`src/rtl/bit_serial_alu.sv`:
```
// bit_serial_alu: LSB-first bit-serial ALU (AND/OR/ADD/SUB/SLT), one bit per clock.
module bit_serial_alu #(
    parameter int WIDTH = 8
) (
    input  logic             clk,
    input  logic             rst_n,
    input  logic             start,
    input  logic [WIDTH-1:0] a,
    input  logic [WIDTH-1:0] b,
    input  logic [2:0]       alu_ctl,
    output logic             busy,
    output logic             done,
    output logic [WIDTH-1:0] result,
    output logic             carry_out,
    output logic             overflow,
    output logic             zero
);
    localparam int IW = (WIDTH > 1) ? $clog2(WIDTH) : 1;
    localparam logic [IW-1:0] LAST_IDX = IW'(WIDTH - 1);

    typedef enum logic [1:0] {IDLE, RUN, DONE} state_t;

    state_t           state;
    logic [WIDTH-1:0] a_q, b_q, acc;
    logic [2:0]       ctl;
    logic [IW-1:0]    idx;
    logic             c;

    logic             ai, bb, s, cn, ovf, arith, slt, bit_v, last;
    logic [WIDTH-1:0] full, final_res;

    always_comb begin
        ai        = a_q[idx];
        bb        = b_q[idx] ^ ctl[2];
        s         = ai ^ bb ^ c;
        cn        = (ai & bb) | (ai & c) | (bb & c);
        ovf       = c ^ cn;
        arith     = (ctl == 3'b010) || (ctl == 3'b110) || (ctl == 3'b111);
        slt       = ctl == 3'b111;
        bit_v     = (ctl == 3'b000) ? (ai & bb) : (ctl == 3'b001) ? (ai | bb) : arith ? s : 1'b0;
        full      = {bit_v, acc[WIDTH-1:1]};
        // SLT: sign of the true difference is the sum MSB corrected by overflow
        final_res = slt ? {{(WIDTH-1){1'b0}}, ovf ^ s} : full;
        last      = idx == LAST_IDX;
    end

    always_ff @(posedge clk or negedge rst_n) begin
        if (!rst_n) begin
            state     <= IDLE;
            busy      <= 1'b0;
            done      <= 1'b0;
            result    <= '0;
            carry_out <= 1'b0;
            overflow  <= 1'b0;
            zero      <= 1'b1;
            a_q       <= '0;
            b_q       <= '0;
            ctl       <= '0;
            acc       <= '0;
            idx       <= '0;
            c         <= 1'b0;
        end else begin
            done <= 1'b0;
            case (state)
                IDLE: if (start) begin
                    a_q   <= a;
                    b_q   <= b;
                    ctl   <= alu_ctl;
                    idx   <= '0;
                    c     <= alu_ctl[2];
                    busy  <= 1'b1;
                    state <= RUN;
                end
                RUN: begin
                    acc <= full;
                    c   <= cn;
                    idx <= idx + 1'b1;
                    if (last) begin
                        state     <= DONE;
                        busy      <= 1'b0;
                        done      <= 1'b1;
                        result    <= final_res;
                        zero      <= final_res == '0;
                        carry_out <= arith & cn;
                        overflow  <= arith & ovf;
                    end
                end
                default: state <= IDLE;
            endcase
        end
    end
endmodule

```
`config.mk`:
```
export PLATFORM = ihp-sg13g2
export DESIGN_NAME = bit_serial_alu
export DESIGN_NICKNAME = d
export VERILOG_FILES = /design/src/rtl/bit_serial_alu.sv
export SDC_FILE = /design/constraint.sdc
export NUM_CORES = 1
export LEC_CHECK = 0
export BUFFER_PORTS_ARGS = -buffer_cell sg13g2_buf_2
export CORE_ASPECT_RATIO = 1.25
export CORE_MARGIN = 30
export CORE_UTILIZATION = 41
export CTS_CLUSTER_DIAMETER = 30
export DETAILED_ROUTE_END_ITERATION = 10
export MAX_ROUTING_LAYER = Metal4
export SLEW_MARGIN = 25
export SYNTH_ARGS = -nofsm -noshare
export SYNTH_HDL_FRONTEND = slang
export SYNTH_SLANG_ARGS = --single-unit
```
`constraint.sdc`:
```
create_clock -name clk -period 1.3 [get_ports clk]
set_input_delay 0.13 -clock clk [delete_from_list [all_inputs] [get_ports clk]]
set_output_delay 0.13 -clock clk [all_outputs]
set_load 0.05 [all_outputs]
```
=== Word level (Yosys, flattened, before mapping) ===
Cells that the tools add are included.

* Bitwise operators: 13
* Magnitude comparators: 1
* $add $sub $neg: 1
* Muxes and demuxes: 20
* Reduce and logical (&&, ||, !) cells: 11
* Eq/ne operators: 8

{| class="wikitable"
|+ Operator list
! kind !! count
|-
| 1-bit two-way mux || 10
|-
| 3-bit equality test (second input constant) || 3
|-
| 8-bit zero test || 1
|-
| 8-bit two-way mux || 1
|-
| 2-bit AND reduction || 4
|-
| 1-bit binary-select mux with 3-bit select || 2
|-
| 3-bit one-hot mux with 2 select lines || 1
|-
| 1-bit bitwise AND || 5
|-
| 1-bit XOR || 5
|-
| 3-bit by 4-bit less-than comparator with 1-bit output (second input constant) || 1
|-
| 2-bit two-way mux || 2
|-
| 2-bit inequality test (second input constant) || 2
|-
| 1-bit one-hot mux with 2 select lines || 2
|-
| 2-bit one-hot mux with 2 select lines || 1
|-
| 3-bit by 1-bit adder with 3-bit output (second input constant) || 1
|-
| 3-bit by 1-bit equality test with 1-bit output (second input constant) || 1
|-
| 3-bit by 2-bit equality test with 1-bit output (second input constant) || 1
|-
| 3-bit zero test || 1
|-
| 3-bit two-way mux || 1
|-
| 1-bit OR || 3
|-
| 3-bit AND reduction || 1
|-
| 2-bit by 1-bit equality test with 1-bit output (second input constant) || 1
|-
| 2-bit zero test || 1
|-
| 1-bit logical OR || 2
|-
| 2-bit nonzero test || 1
|}

* Flip-flop bits (word level): 46
* Logic and storage cells: 67

=== Depth between registers and ports, before layout ===
Gate-level depths: netlist (run 1).

* Depth in word-level cells: 10
* Gate-level depth with buffers: 8

=== Worst setup path after synthesis (run 1) ===
OpenSTA, ideal clock, no wires.

* Path type: register to register
* Start: register idx[0]
* End: register zero
* Period minus slack after synthesis: 1236 ps
* Data required time: 1177 ps
* Buffers on the path: 1
* Library setup time: 123 ps
* Stages on the path, launching flop included: 8
* Slack: 64 ps
* Arrival: 1113 ps
* Cells stage by stage: dfrbpq_1 -> buf_16 -> mux4_1 -> mux2_1 -> xnor2_1 -> mux2_1 -> nor3_2 -> a21oi_1

* Longest elaborated chain between the ends: 10
* Elaborated cells between the ends (all ways): 22
* Classes of those cells: 1 x eq/ne; 8 x mux; 11 x bitwise; 2 x reduce/logical

{| class="wikitable"
|+ Ends and longest elaborated chain
! element !! RTL line !! RTL
|-
| start: declaration || 26 || <nowiki>logic [IW-1:0] idx;</nowiki>
|-
| start signal: assignment || 77 || <nowiki>idx <= idx + 1'b1;</nowiki>
|-
| 1-bit binary-select mux with 3-bit select || 34 || <nowiki>bb = b_q[idx] ^ ctl[2];</nowiki>
|-
| 1-bit two-way mux (implied by the code) || 34 ||
|-
| 1-bit XOR || 34 ||
|-
| 1-bit bitwise AND / 1-bit XOR (equally long branches) || 36, 40, 35 ||
|-
| 1-bit OR / 1-bit XOR (equally long branches) || 36, 35 ||
|-
| 1-bit OR / 1-bit two-way mux (equally long branches) || 36, 40 ||
|-
| 1-bit XOR / 1-bit two-way mux (equally long branches) || 37, 40 ||
|-
| 1-bit XOR / 1-bit two-way mux (equally long branches) || 43, 40 ||
|-
| 8-bit two-way mux || 43 || <nowiki>final_res = slt ? {{(WIDTH-1){1'b0}}, ovf ^ s} : full;</nowiki>
|-
| 8-bit zero test || 83 || <nowiki>zero <= final_res == '0;</nowiki>
|-
| end signal: assignment || 55 || <nowiki>zero <= 1'b1;</nowiki>
|-
| end signal: assignment || 83 ||
|-
| end: declaration || 16 || <nowiki>output logic zero</nowiki>
|}

Several ways; a longest one is shown, not always the timed one. The select of a mux whose other input is x is not followed.
A chain may end at the register's enable or synchronous reset.

=== Final worst setup path (run 1) ===
Ends and elaborated chain as after synthesis.

==> results of run 1 <==
-- placed cells by master, fill, tap and decap left out, drive strengths merged, types with 4 or more instances in the layout --
master / count
a21o: 4
a21oi: 5
a22oi: 5
buf: 70
dfrbpq: 45
inv: 21
mux2: 26
mux4: 4
nand2: 16
nand3: 10
nand4: 4
nor2: 6
nor3: 7
o21ai: 18
-- critical path, cell delays in order (launching register included) --
cell and delay [ps]:
dfrbpq_2 240, mux4_1 240, mux2_2 160, xnor2_1 140, mux2_2 240, nor3_2 90, a21oi_2 60
-- registers in the layout, indices dropped and copies added, names as in the netlist --
| signal | count |
|---|---|
| done | 1 |
| ctl | 3 |
| overflow | 1 |
| idx | 3 |
| result | 8 |
| a_q | 8 |
| zero | 1 |
| busy | 1 |
| c | 1 |
| b_q | 8 |
| carry_out | 1 |
| state | 2 |
| acc | 7 |
-- area by class of cell --
class,count,share of cell area
sequential,45,0.486
clock buffer,9,0.0288
inverter,18,0.0216
clock inverter,3,0.00359
timing repair buffer,61,0.124
multi-input combinational,123,0.336
-- metal layers --
metal	vias to the layer above	wire, um
Metal1	854	-
Metal2	686	3470
Metal3	6	3240
Metal4	0	52
Metal5	-	0
-- Yosys cell counts (4+ instances only) --
cell	count	area share
mux2_1	25	0.11
nand4_1	4	0.011
buf_1	8	0.015
nand3_1	10	0.023
o21ai_1	18	0.041
nor3_1	6	0.014
dfrbpq_1	45	0.56
nor2_1	5	0.0092
inv_1	18	0.025
a21oi_1	5	0.011
a22oi_1	5	0.014
mux4_1	4	0.038
a21o_1	4	0.013
nand2_1	16	0.029
-- kinds of logic (layout without fill, tap and decap cells) --
group / Yosys count / count (layout) / share of synthesized area
AO/OA/AOI/OAI: 33 / 33 / 0.0829
XOR/XNOR: 2 / 2 / 0.00733
buffers and inverters: 30 / 91 / 0.0641
flip-flops: 45 / 45 / 0.557
multiplexers: 30 / 30 / 0.158
AND/OR/NAND/NOR: 58 / 58 / 0.131
-- metrics by stage --
stage	hold slack (ps)	setup slack [ps]	instances	setup TNS [ps]	power, uW
2_1_floorplan	227	63.8	198	0	4780
3_3_place_gp	271	2.98	247	0	5250
3_5_place_dp	276	-51.0	247	-110	5290
4_1_cts	70.4	13.5	258	0	5850
5_1_grt	64.9	-36.1	259	-55.8	6240
6_report	78.8	26.9	259	0	5900
-- final timing paths --
path                            startpoint        end  slack, ps  depth (start not counted)
min in group asynchronous            rst_n          c        130                          1
max in group asynchronous            rst_n  result[3]        810                          3
worst min register to register    overflow   overflow        280                          2
worst min-delay path            alu_ctl[2]     ctl[2]         80                          3
worst max register to register      idx[0]       zero         30                          6
worst max-delay path                idx[0]       zero         30                          6
-- power by group --
part           switching, uW  internal (uW)
Sequential               321           2770
Combinational           1120           1130
Clock                    296            261
Total                   1740           4160
-- what timing repair did --
item,CTS,global route
setup buffers,0,1
setup endpoints to repair,5,5
cloned,0,0
pin swaps,0,7
resized for setup,2,9
hold endpoints to repair,0,0
==> summary.md, run 1 <==
| Metric | Value |
|---|---|
| Most Used Layer, Global Route | Metal2 |
| Post-layout instance area | 4540 um^2 |
| Die Wd | 148 um |
| Peak VDD IR | 18.6 mV |
| Die area | 25100 um^2 |
| CTS Buf Count | 9 |
| Final hold violation count | 0 |
| Worst Path Max Fanout | 5 |
| GPL Wtd Cong | 0.627 |
| Root Driver | buf_4 |
| Chip Height | 170 um |
| RSZ-0062 raised after global routing | yes |
| Worst EP arrival | 1390 ps |
| Max-fanout violation count | 0 |
| Outcome | complete, no violations |
| Antenna diode count | 0 |
| # setup viols final | 0 |
| Period minus WS final | 1270 ps |
| Post-Synthesis Cells | 198 |
| Clock latency on the worst-skew pair | 230 ps |
| Clk sink count | 45 |
| Max-Cap Viols | 0 |
| Number of H-tree levels | 3 |
| Port bufs | 34 |
| Setup crit start kind | flop |
| CTS Hold Bufs | 0 |
| DR vias | 1546 |
| Max_slew headroom | 0.894 |
| WL final | 6760 um |
| Cell Rows | 29 |
| Maximum number of pins on one net before global-route repair | 9 |
| Pwr/cell area | 1300 nW/um^2 |
| Leak | 0.337 uW |
| Critical path type | flop to flop |
| Via density | 5.97 |
| Area Growth Syn to Fin | 14.7% |
| Top Ports | 35 |
| Max Freq | 785 MHz |
| Worst-Margin Slew | 265 ps |
| Nets@finish | 280 |
| Setup Skew | 7.24 ps |
| Area of the multi-input gates | 1530 um^2 |
| First-pass GRT wire length | 10400 um |
| YS warnings | 1 |
| Synth Net Count | 220 |
| Main synth FF type | dfrbpq_1 |
| Remaining DRCs | 0 |
| Clock Path Buffers | 2 |
| Initial Utilization | 0.414 |
| Register bit total from synthesis | 45 |
| Routed Antenna Nets | 0 |
| Tap cells | 0 |
| Vias in the first global route | 1622 |
| Initial antenna violation count | 0 |
| Dpl hpwl | 5360 um |
| Core ar. | 9580 um^2 |
| Congestion Overflow GR | 0 |
| Metal3 Track Usage GR | 0.0655 |
| Global-route track usage on Metal2 | 0.0891 |
| Seq/Total Area, Yosys | 0.557 |
| DRT iter0 DRCs | 58 |
| CTS clk-pin slew, worst paths | 50 ps |
| Metal4 GRT Util | 0.000364 |
| GRT Util Overall | 0.0529 |
| Period utilisation layout | 0.979 |
| Type of the most critical hold path | primary input to flop |
| Crit end category | flop |
| TritonCTS clock tree | done |
| Synth cell types | 30 |
| Placed cell area | 4350 um^2 |
| Avg WL per Cell | 26.1 um |
| Layout cell share with drive strength beyond 1 | 0.232 |
| Post-synthesis area per instance | 20.0 um^2 |
| Reg area | 2210 um^2 |
| Pre-antenna DRT Iters | 4 |
| Worst endpoint required time | 1420 ps |
| Filler Cells Inserted | 570 |
| Max-slew violation count | 0 |
| Synthesized cell area | 3960 um^2 |
| Final core utilization | 0.474 |
(Power assumes the default switching activity.)
==> run 2, diff against run 1 <==
Settings changed: CORE_UTILIZATION 41 to 25.
==> summary.md, run 2 (synthesized netlist as in run 1, its figures left out) <==
| Metric | Value |
|---|---|
| Outcome | complete, no violations (unchanged) |
| Clk sink count | 45 (unchanged) |
| Final hold slack | 144 ps (was 78.8 ps) |
| Layout cell share with drive strength beyond 1 | 0.238 (was 0.232) |
| P_int | 4600 uW (was 4160 uW) |
| Type of the most critical hold path | primary input to flop (unchanged) |
| Period utilisation layout | 0.974 (was 0.979) |
| Commonest non-fill, non-tap cell in the layout | dfrbpq_1 (unchanged) |
| GPL Wtd Cong | 0.630 (was 0.627) |
| Max-Cap Viols | 0 (unchanged) |
| Cell Rows | 37 (was 29) |
| CP Buf/Inv Count | 2 (was 0) |
| Pwr/cell area | 1370 nW/um^2 (was 1300 nW/um^2) |
| RSZ-0062 raised after global routing | yes (unchanged) |
| Antenna diode count | 0 (unchanged) |
| Placed cell area | 4380 um^2 (was 4350 um^2) |
| Period minus WS final | 1270 ps (about the same) |
| Die area | 34600 um^2 (was 25100 um^2) |
| Clock Path Buffers | 2 (unchanged) |
| First-pass GRT wire length | 11100 um (was 10400 um) |
| Number of H-tree levels | 3 (unchanged) |
| Setup Skew | 5.63 ps (was 7.24 ps) |
| CP top delay family | multiplexers (unchanged) |
| Vias in the first global route | 1677 (was 1622) |
| Crit Reg-Reg Startpoint | idx[0] (unchanged) |
| Pre-antenna DRT Iters | 4 (unchanged) |
| Crit end category | flop (unchanged) |
| Proportion of power drawn by the clock network | 0.134 (was 0.095) |
| Switch share | 0.292 (was 0.294) |
| DR vias | 1581 (was 1546) |
| Peak VDD IR | 14.8 mV (was 18.6 mV) |
| Core ar. | 15700 um^2 (was 9580 um^2) |
| Area Growth Syn to Fin | 19.4% (was 14.7%) |
| Psw | 1900 uW (was 1740 uW) |
| TritonCTS clock tree | done (unchanged) |
| Chip Height | 201 um (was 170 um) |
| Launch point of the worst path | idx[0] (unchanged) |
| CTS Buf Count | 9 (unchanged) |
| HP Start | b[6] (was alu_ctl[2]) |
| Final hold violation count | 0 (unchanged) |
| Setup Total Neg Slack | 0 ps (unchanged) |
| Worst-Margin Slew | 253 ps (was 265 ps) |
| Congestion Overflow GR | 0 (unchanged) |
| Leak | 0.710 uW (was 0.337 uW) |
| Top Ports | 35 (unchanged) |
| Max-fanout violation count | 0 (unchanged) |
| Worst-path cell chain | buf_8 -> mux4_1 -> mux2_2 -> buf_1 -> nand3b_1 -> nand4_1 -> nor2_2 -> a22oi_1 (was mux4_1 -> mux2_2 -> xnor2_1 -> mux2_2 -> nor3_2 -> a21oi_2) |
| Routed Antenna Nets | 0 (unchanged) |
| CTS clk-pin slew, worst paths | 30 ps (was 50 ps) |
| Max Freq | 790 MHz (was 785 MHz) |
| Initial Utilization | 0.252 (was 0.414) |
| DRT iter0 DRCs | 66 (was 58) |
| Worst endpoint required time | 1350 ps (was 1420 ps) |
| Port bufs | 34 (unchanged) |
| Avg WL per Cell | 27.3 um (was 26.1 um) |
| Critical path's slowest cell | dfrbpq_2 (unchanged) |
| Max-slew violation count | 0 (unchanged) |
| Setup crit start kind | flop (unchanged) |
| # setup viols final | 0 (unchanged) |
| Largest regs | a_q x8, b_q x8, result x8 (unchanged) |
| Worst EP arrival | 1310 ps (was 1390 ps) |
| Critical path type | flop to flop (unchanged) |
| Nets@finish | 290 (was 280) |
| Root Driver | buf_8 (was buf_4) |
| Post-layout instance area | 4730 um^2 (was 4540 um^2) |
| Sequential share of power | 0.474 (was 0.524) |
| Logic pwr share | 0.391 (was 0.382) |
| Max_slew headroom | 0.899 (was 0.894) |
| Remaining DRCs | 0 (unchanged) |
| Worst Path Max Fanout | 7 (was 5) |
| GRT Util Overall | 0.0414 (was 0.0529) |
| Commonest cells after routing, fill and taps aside | 43 x dfrbpq_1, 36 x buf_2, 30 x buf_1 (was 43 x dfrbpq_1, 35 x buf_2, 23 x mux2_1) |
| Tap cells | 0 (unchanged) |
| Via density | 5.88 (was 5.97) |
| Initial antenna violation count | 0 (unchanged) |
| Worst path max stage delay | 220 ps (was 240 ps) |
| Maximum number of pins on one net before global-route repair | 9 (unchanged) |
| Dpl hpwl | 5710 um (was 5360 um) |
| Clock latency on the worst-skew pair | 180 ps (was 230 ps) |
| WL final | 7330 um (was 6760 um) |
| Die Wd | 173 um (was 148 um) |
[run 2: changes by cell type in the layout (fill, tap and decap cells not counted)]
cell	before	now
nor2b_1	2	3
buf_4	10	1
a21oi_2	2	4
nor2b_2	1	0
a21oi_1	3	1
buf_8	3	13
nor3_1	6	5
nor3_2	1	2
buf_1	22	30
buf_2	35	36
[run 2: power groups by stage]
stage	registers (uW)	clock network (uW)	logic [uW]
finish	3080	872	2540
global route	3150	947	2770
CTS	3090	900	2300
detailed placement	3100	0	2270
global placement	3090	0	2220
floorplan	3230	0	1550
[run 2: repair_timing]
action,in CTS,in global routing
setup buffers,0,5
hold buffers,0,0
gates resized for setup,3,12
setup endpoints to repair,7,7
pin swaps,0,8
[run 2: path summary, 6_finish.rpt]
| path | end | slack [ps] | depth (start not counted) |
|---|---|---|---|
| worst max-delay path | acc[7] | 30 | 8 |
| max in group asynchronous | result[7] | 740 | 3 |
| worst min-delay path | b_q[6] | 140 | 2 |
| min in group asynchronous | b_q[6] | 190 | 1 |
| worst max register to register | acc[7] | 30 | 8 |
| worst min register to register | overflow | 280 | 2 |
[run 2: per-stage QoR]
step	setup WS, ps	utilization	total power [uW]	std cells
2_1_floorplan	63.8	-	4780	198
6_report	33.6	0.301	6490	269
3_3_place_gp	-8.93	0.279	5300	252
4_1_cts	8.45	0.295	6290	264
5_1_grt	-41.6	0.301	6860	269
3_5_place_dp	-72.0	0.279	5370	252
[run 2: layout make-up]
type | count | area, um^2
Clock buffer | 9 | 212
Multi-Input combinational cell | 123 | 1540
Timing Repair Buffer | 71 | 653
Clock inverter | 3 | 16.3
Inverter | 18 | 98.0
Fill cell | 1052 | 11000
Sequential cell | 45 | 2210
[run 2: worst reg2reg max path, stage by stage (launching register included)]
cell and delay, ps:
dfrbpq_2 220, buf_8 90, mux4_1 210, mux2_2 200
buf_1 90, nand3b_1 50, nand4_1 130, nor2_2 90
a22oi_1 60
[run 2: routing by layer]
| metal | vias to the layer above | wire [um] | global-route usage |
|---|---|---|---|
| Metal5 | - | 0 | - |
| Metal4 | 0 | 107 | 0 |
| Metal3 | 32 | 3360 | 0.0490 |
| Metal2 | 683 | 3870 | 0.0732 |
| Metal1 | 866 | - | - |
==> run 3, diff against run 2 <==
Settings changed: CORE_MARGIN 30 to default.
Clock period 1.3 ns to 1.2 ns, I/O delays scaled along.
==> summary.md, run 3 (synthesized netlist as in run 1, its figures left out) <==
| Metric | Value |
|---|---|
| End of the worst hold path | ctl[1] (was b_q[6]) |
| Die area | 25900 um^2 (was 34600 um^2) |
| Critical path type | flop to flop (unchanged) |
| Crit Reg-Reg Startpoint | idx[0] (unchanged) |
| Number of H-tree levels | 3 (unchanged) |
| Leak | 0.686 uW (was 0.710 uW) |
| WL final | 6560 um (was 7330 um) |
| Vias in the first global route | 1688 (was 1677) |
| Max-Cap Viols | 0 (unchanged) |
| Commonest non-fill, non-tap cell in the layout | dfrbpq_1 (unchanged) |
| Worst Path Max Fanout | 4 (was 7) |
| Core ar. | 15300 um^2 (was 15700 um^2) |
| Routed Antenna Nets | 0 (unchanged) |
| Die Wd | 148 um (was 173 um) |
| Pre-CTS WS | -91.0 ps (was -72.0 ps) |
| Initial antenna violation count | 0 (unchanged) |
| Max-slew violation count | 0 (unchanged) |
| RSZ-0062 raised after global routing | yes (unchanged) |
| Initial Utilization | 0.259 (was 0.252) |
| Crit end category | flop (unchanged) |
| Peak VDD IR | 9.06 mV (was 14.8 mV) |
| Final hold slack | 80.3 ps (was 144 ps) |
| Maximum number of pins on one net before global-route repair | 9 (unchanged) |
| HP Start | alu_ctl[1] (was b[6]) |
| Final WS setup | -85.1 ps (was 33.6 ps) |
| Port bufs | 34 (unchanged) |
| Reg area | 2210 um^2 (unchanged) |
| Nets@finish | 286 (was 290) |
| GRT Util Overall | 0.0500 (was 0.0414) |
| TritonCTS clock tree | done (unchanged) |
| Type of the most critical hold path | primary input to flop (unchanged) |
| Largest regs | a_q x8, b_q x8, result x8 (unchanged) |
| Placed cell area | 4380 um^2 (about the same) |
| First-pass GRT wire length | 10400 um (was 11100 um) |
| Clock Path Buffers | 2 (unchanged) |
| Filler Cells Inserted | 1029 (was 1052) |
| Worst-Margin Slew | 247 ps (was 253 ps) |
| Post-layout instance area | 4620 um^2 (was 4730 um^2) |
| Dpl hpwl | 5070 um (was 5710 um) |
| Worst endpoint required time | 1300 ps (was 1350 ps) |
| Placed cell count | 251 (was 252) |
| Remaining DRCs | 0 (unchanged) |
| Root Driver | buf_4 (was buf_8) |
| Tap cells | 0 (unchanged) |
| CTS clk-pin slew, worst paths | 50 ps (was 30 ps) |
| Power Total | 6520 uW (was 6490 uW) |
| Period utilisation layout | 1.07 (was 0.974) |
| Area of the multi-input gates | 1540 um^2 (about the same) |
| Top Ports | 35 (unchanged) |
| DR vias | 1540 (was 1581) |
| Chip Height | 176 um (was 201 um) |
| # setup viols final | 7 (was 0) |
| Max Freq | 778 MHz (was 790 MHz) |
| Hold depth | 2 (unchanged) |
| Setup crit start kind | flop (unchanged) |
| Post-Layout Cell Count | 269 (unchanged) |
| Antenna diode count | 0 (unchanged) |
| Pwr/cell area | 1410 nW/um^2 (was 1370 nW/um^2) |
| GPL Wtd Cong | 0.613 (was 0.630) |
| Critical R2R Capture | result[7] (was acc[7]) |
| Failing checks | negative setup slack |
| Cell Rows | 36 (was 37) |
| Outcome | finished with violations (was complete, no violations) |
| DRT iter0 DRCs | 76 (was 66) |
| Via density | 5.72 (was 5.88) |
| Clk sink count | 45 (unchanged) |
| R2R Setup Slk | -90 ps (was 30 ps) |
| Worst EP arrival | 1390 ps (was 1310 ps) |
| Final hold violation count | 0 (unchanged) |
| Clock latency on the worst-skew pair | 230 ps (was 180 ps) |
| Max_slew headroom | 0.902 (was 0.899) |
| FF-to-FF path depth | 6 (was 8) |
| Commonest cells after routing, fill and taps aside | 43 x dfrbpq_1, 39 x buf_2, 27 x buf_1 (was 43 x dfrbpq_1, 36 x buf_2, 30 x buf_1) |
| Max-fanout violation count | 0 (unchanged) |
| Avg WL per Cell | 24.4 um (was 27.3 um) |
| CTS Buf Count | 9 (unchanged) |
| Congestion Overflow GR | 0 (unchanged) |
| Layout cell share with drive strength beyond 1 | 0.249 (was 0.238) |
| Period minus WS final | 1290 ps (was 1270 ps) |
| Area Growth Syn to Fin | 16.7% (was 19.4%) |
| Pre-antenna DRT Iters | 4 (unchanged) |
| Setup Skew | 7.59 ps (was 5.63 ps) |
==> run 3: cell types whose count changed in the layout (fill, tap and decap cells not counted), moves of 2 or more <==
cell and delta:
buf_2 +3, buf_8 -12, buf_1 -3, buf_4 +12
a21oi_2 -2, a21oi_1 +2
==> run 3: metal layers <==
metal,routed length [um],vias up,track usage
Metal5,0,-,-
Metal4,36,0,0
Metal3,2910,10,0.0589
Metal2,3610,659,0.0887
Metal1,-,871,-
==> run 3: power breakdown <==
group	internal (uW)	total [uW]	switching, uW
sequential	3000	3340	338
clock	320	646	325
combinational	1270	2530	1260
total	4590	6520	1930
==> run 3: worst max-delay path by stage <==
stage	start	to	slack, ps	cells past startpoint
after floorplan	idx[0]	result[7]	5	7
after global placement	idx[2]	result[7]	-60	7
after detailed placement	idx[0]	overflow	-90	7
after CTS	idx[0]	result[7]	-70	6
after global routing	idx[0]	zero	-150	7
final	idx[0]	result[7]	-90	6
==> run 3: stage by stage <==
stage	utilization	TNS, ps
after floorplan	-	0
after global placement	0.286	-322
after detailed placement	0.286	-581
after CTS	0.301	-325
after global routing	0.302	-832
final	0.302	-367
==> run 3: worst max-delay path, cell delays in order (launching register included) <==
cell and delay [ps]:
dfrbpq_2 240, mux4_1 260, mux2_2 180, xnor2_1 120
mux2_2 220, a21oi_1 80, a22oi_1 60
==> run 3: final cells by class <==
type / instances / area share
clock buffer: 13 / 0.0345
multi-input combinational: 123 / 0.332
timing repair buffer: 67 / 0.130
sequential: 45 / 0.478
clock inverter: 3 / 0.00353
inverter: 18 / 0.0216
==> run 3: timing repair <==
| action | 4_1_cts | 5_1_grt |
|---|---|---|
| endpoints found under the setup margin | 11 | 13 |
| resized for setup | 8 | 5 |
| setup buffers | 2 | 0 |
| pin swaps | 8 | 2 |
| hold buffers | 0 | 0 |
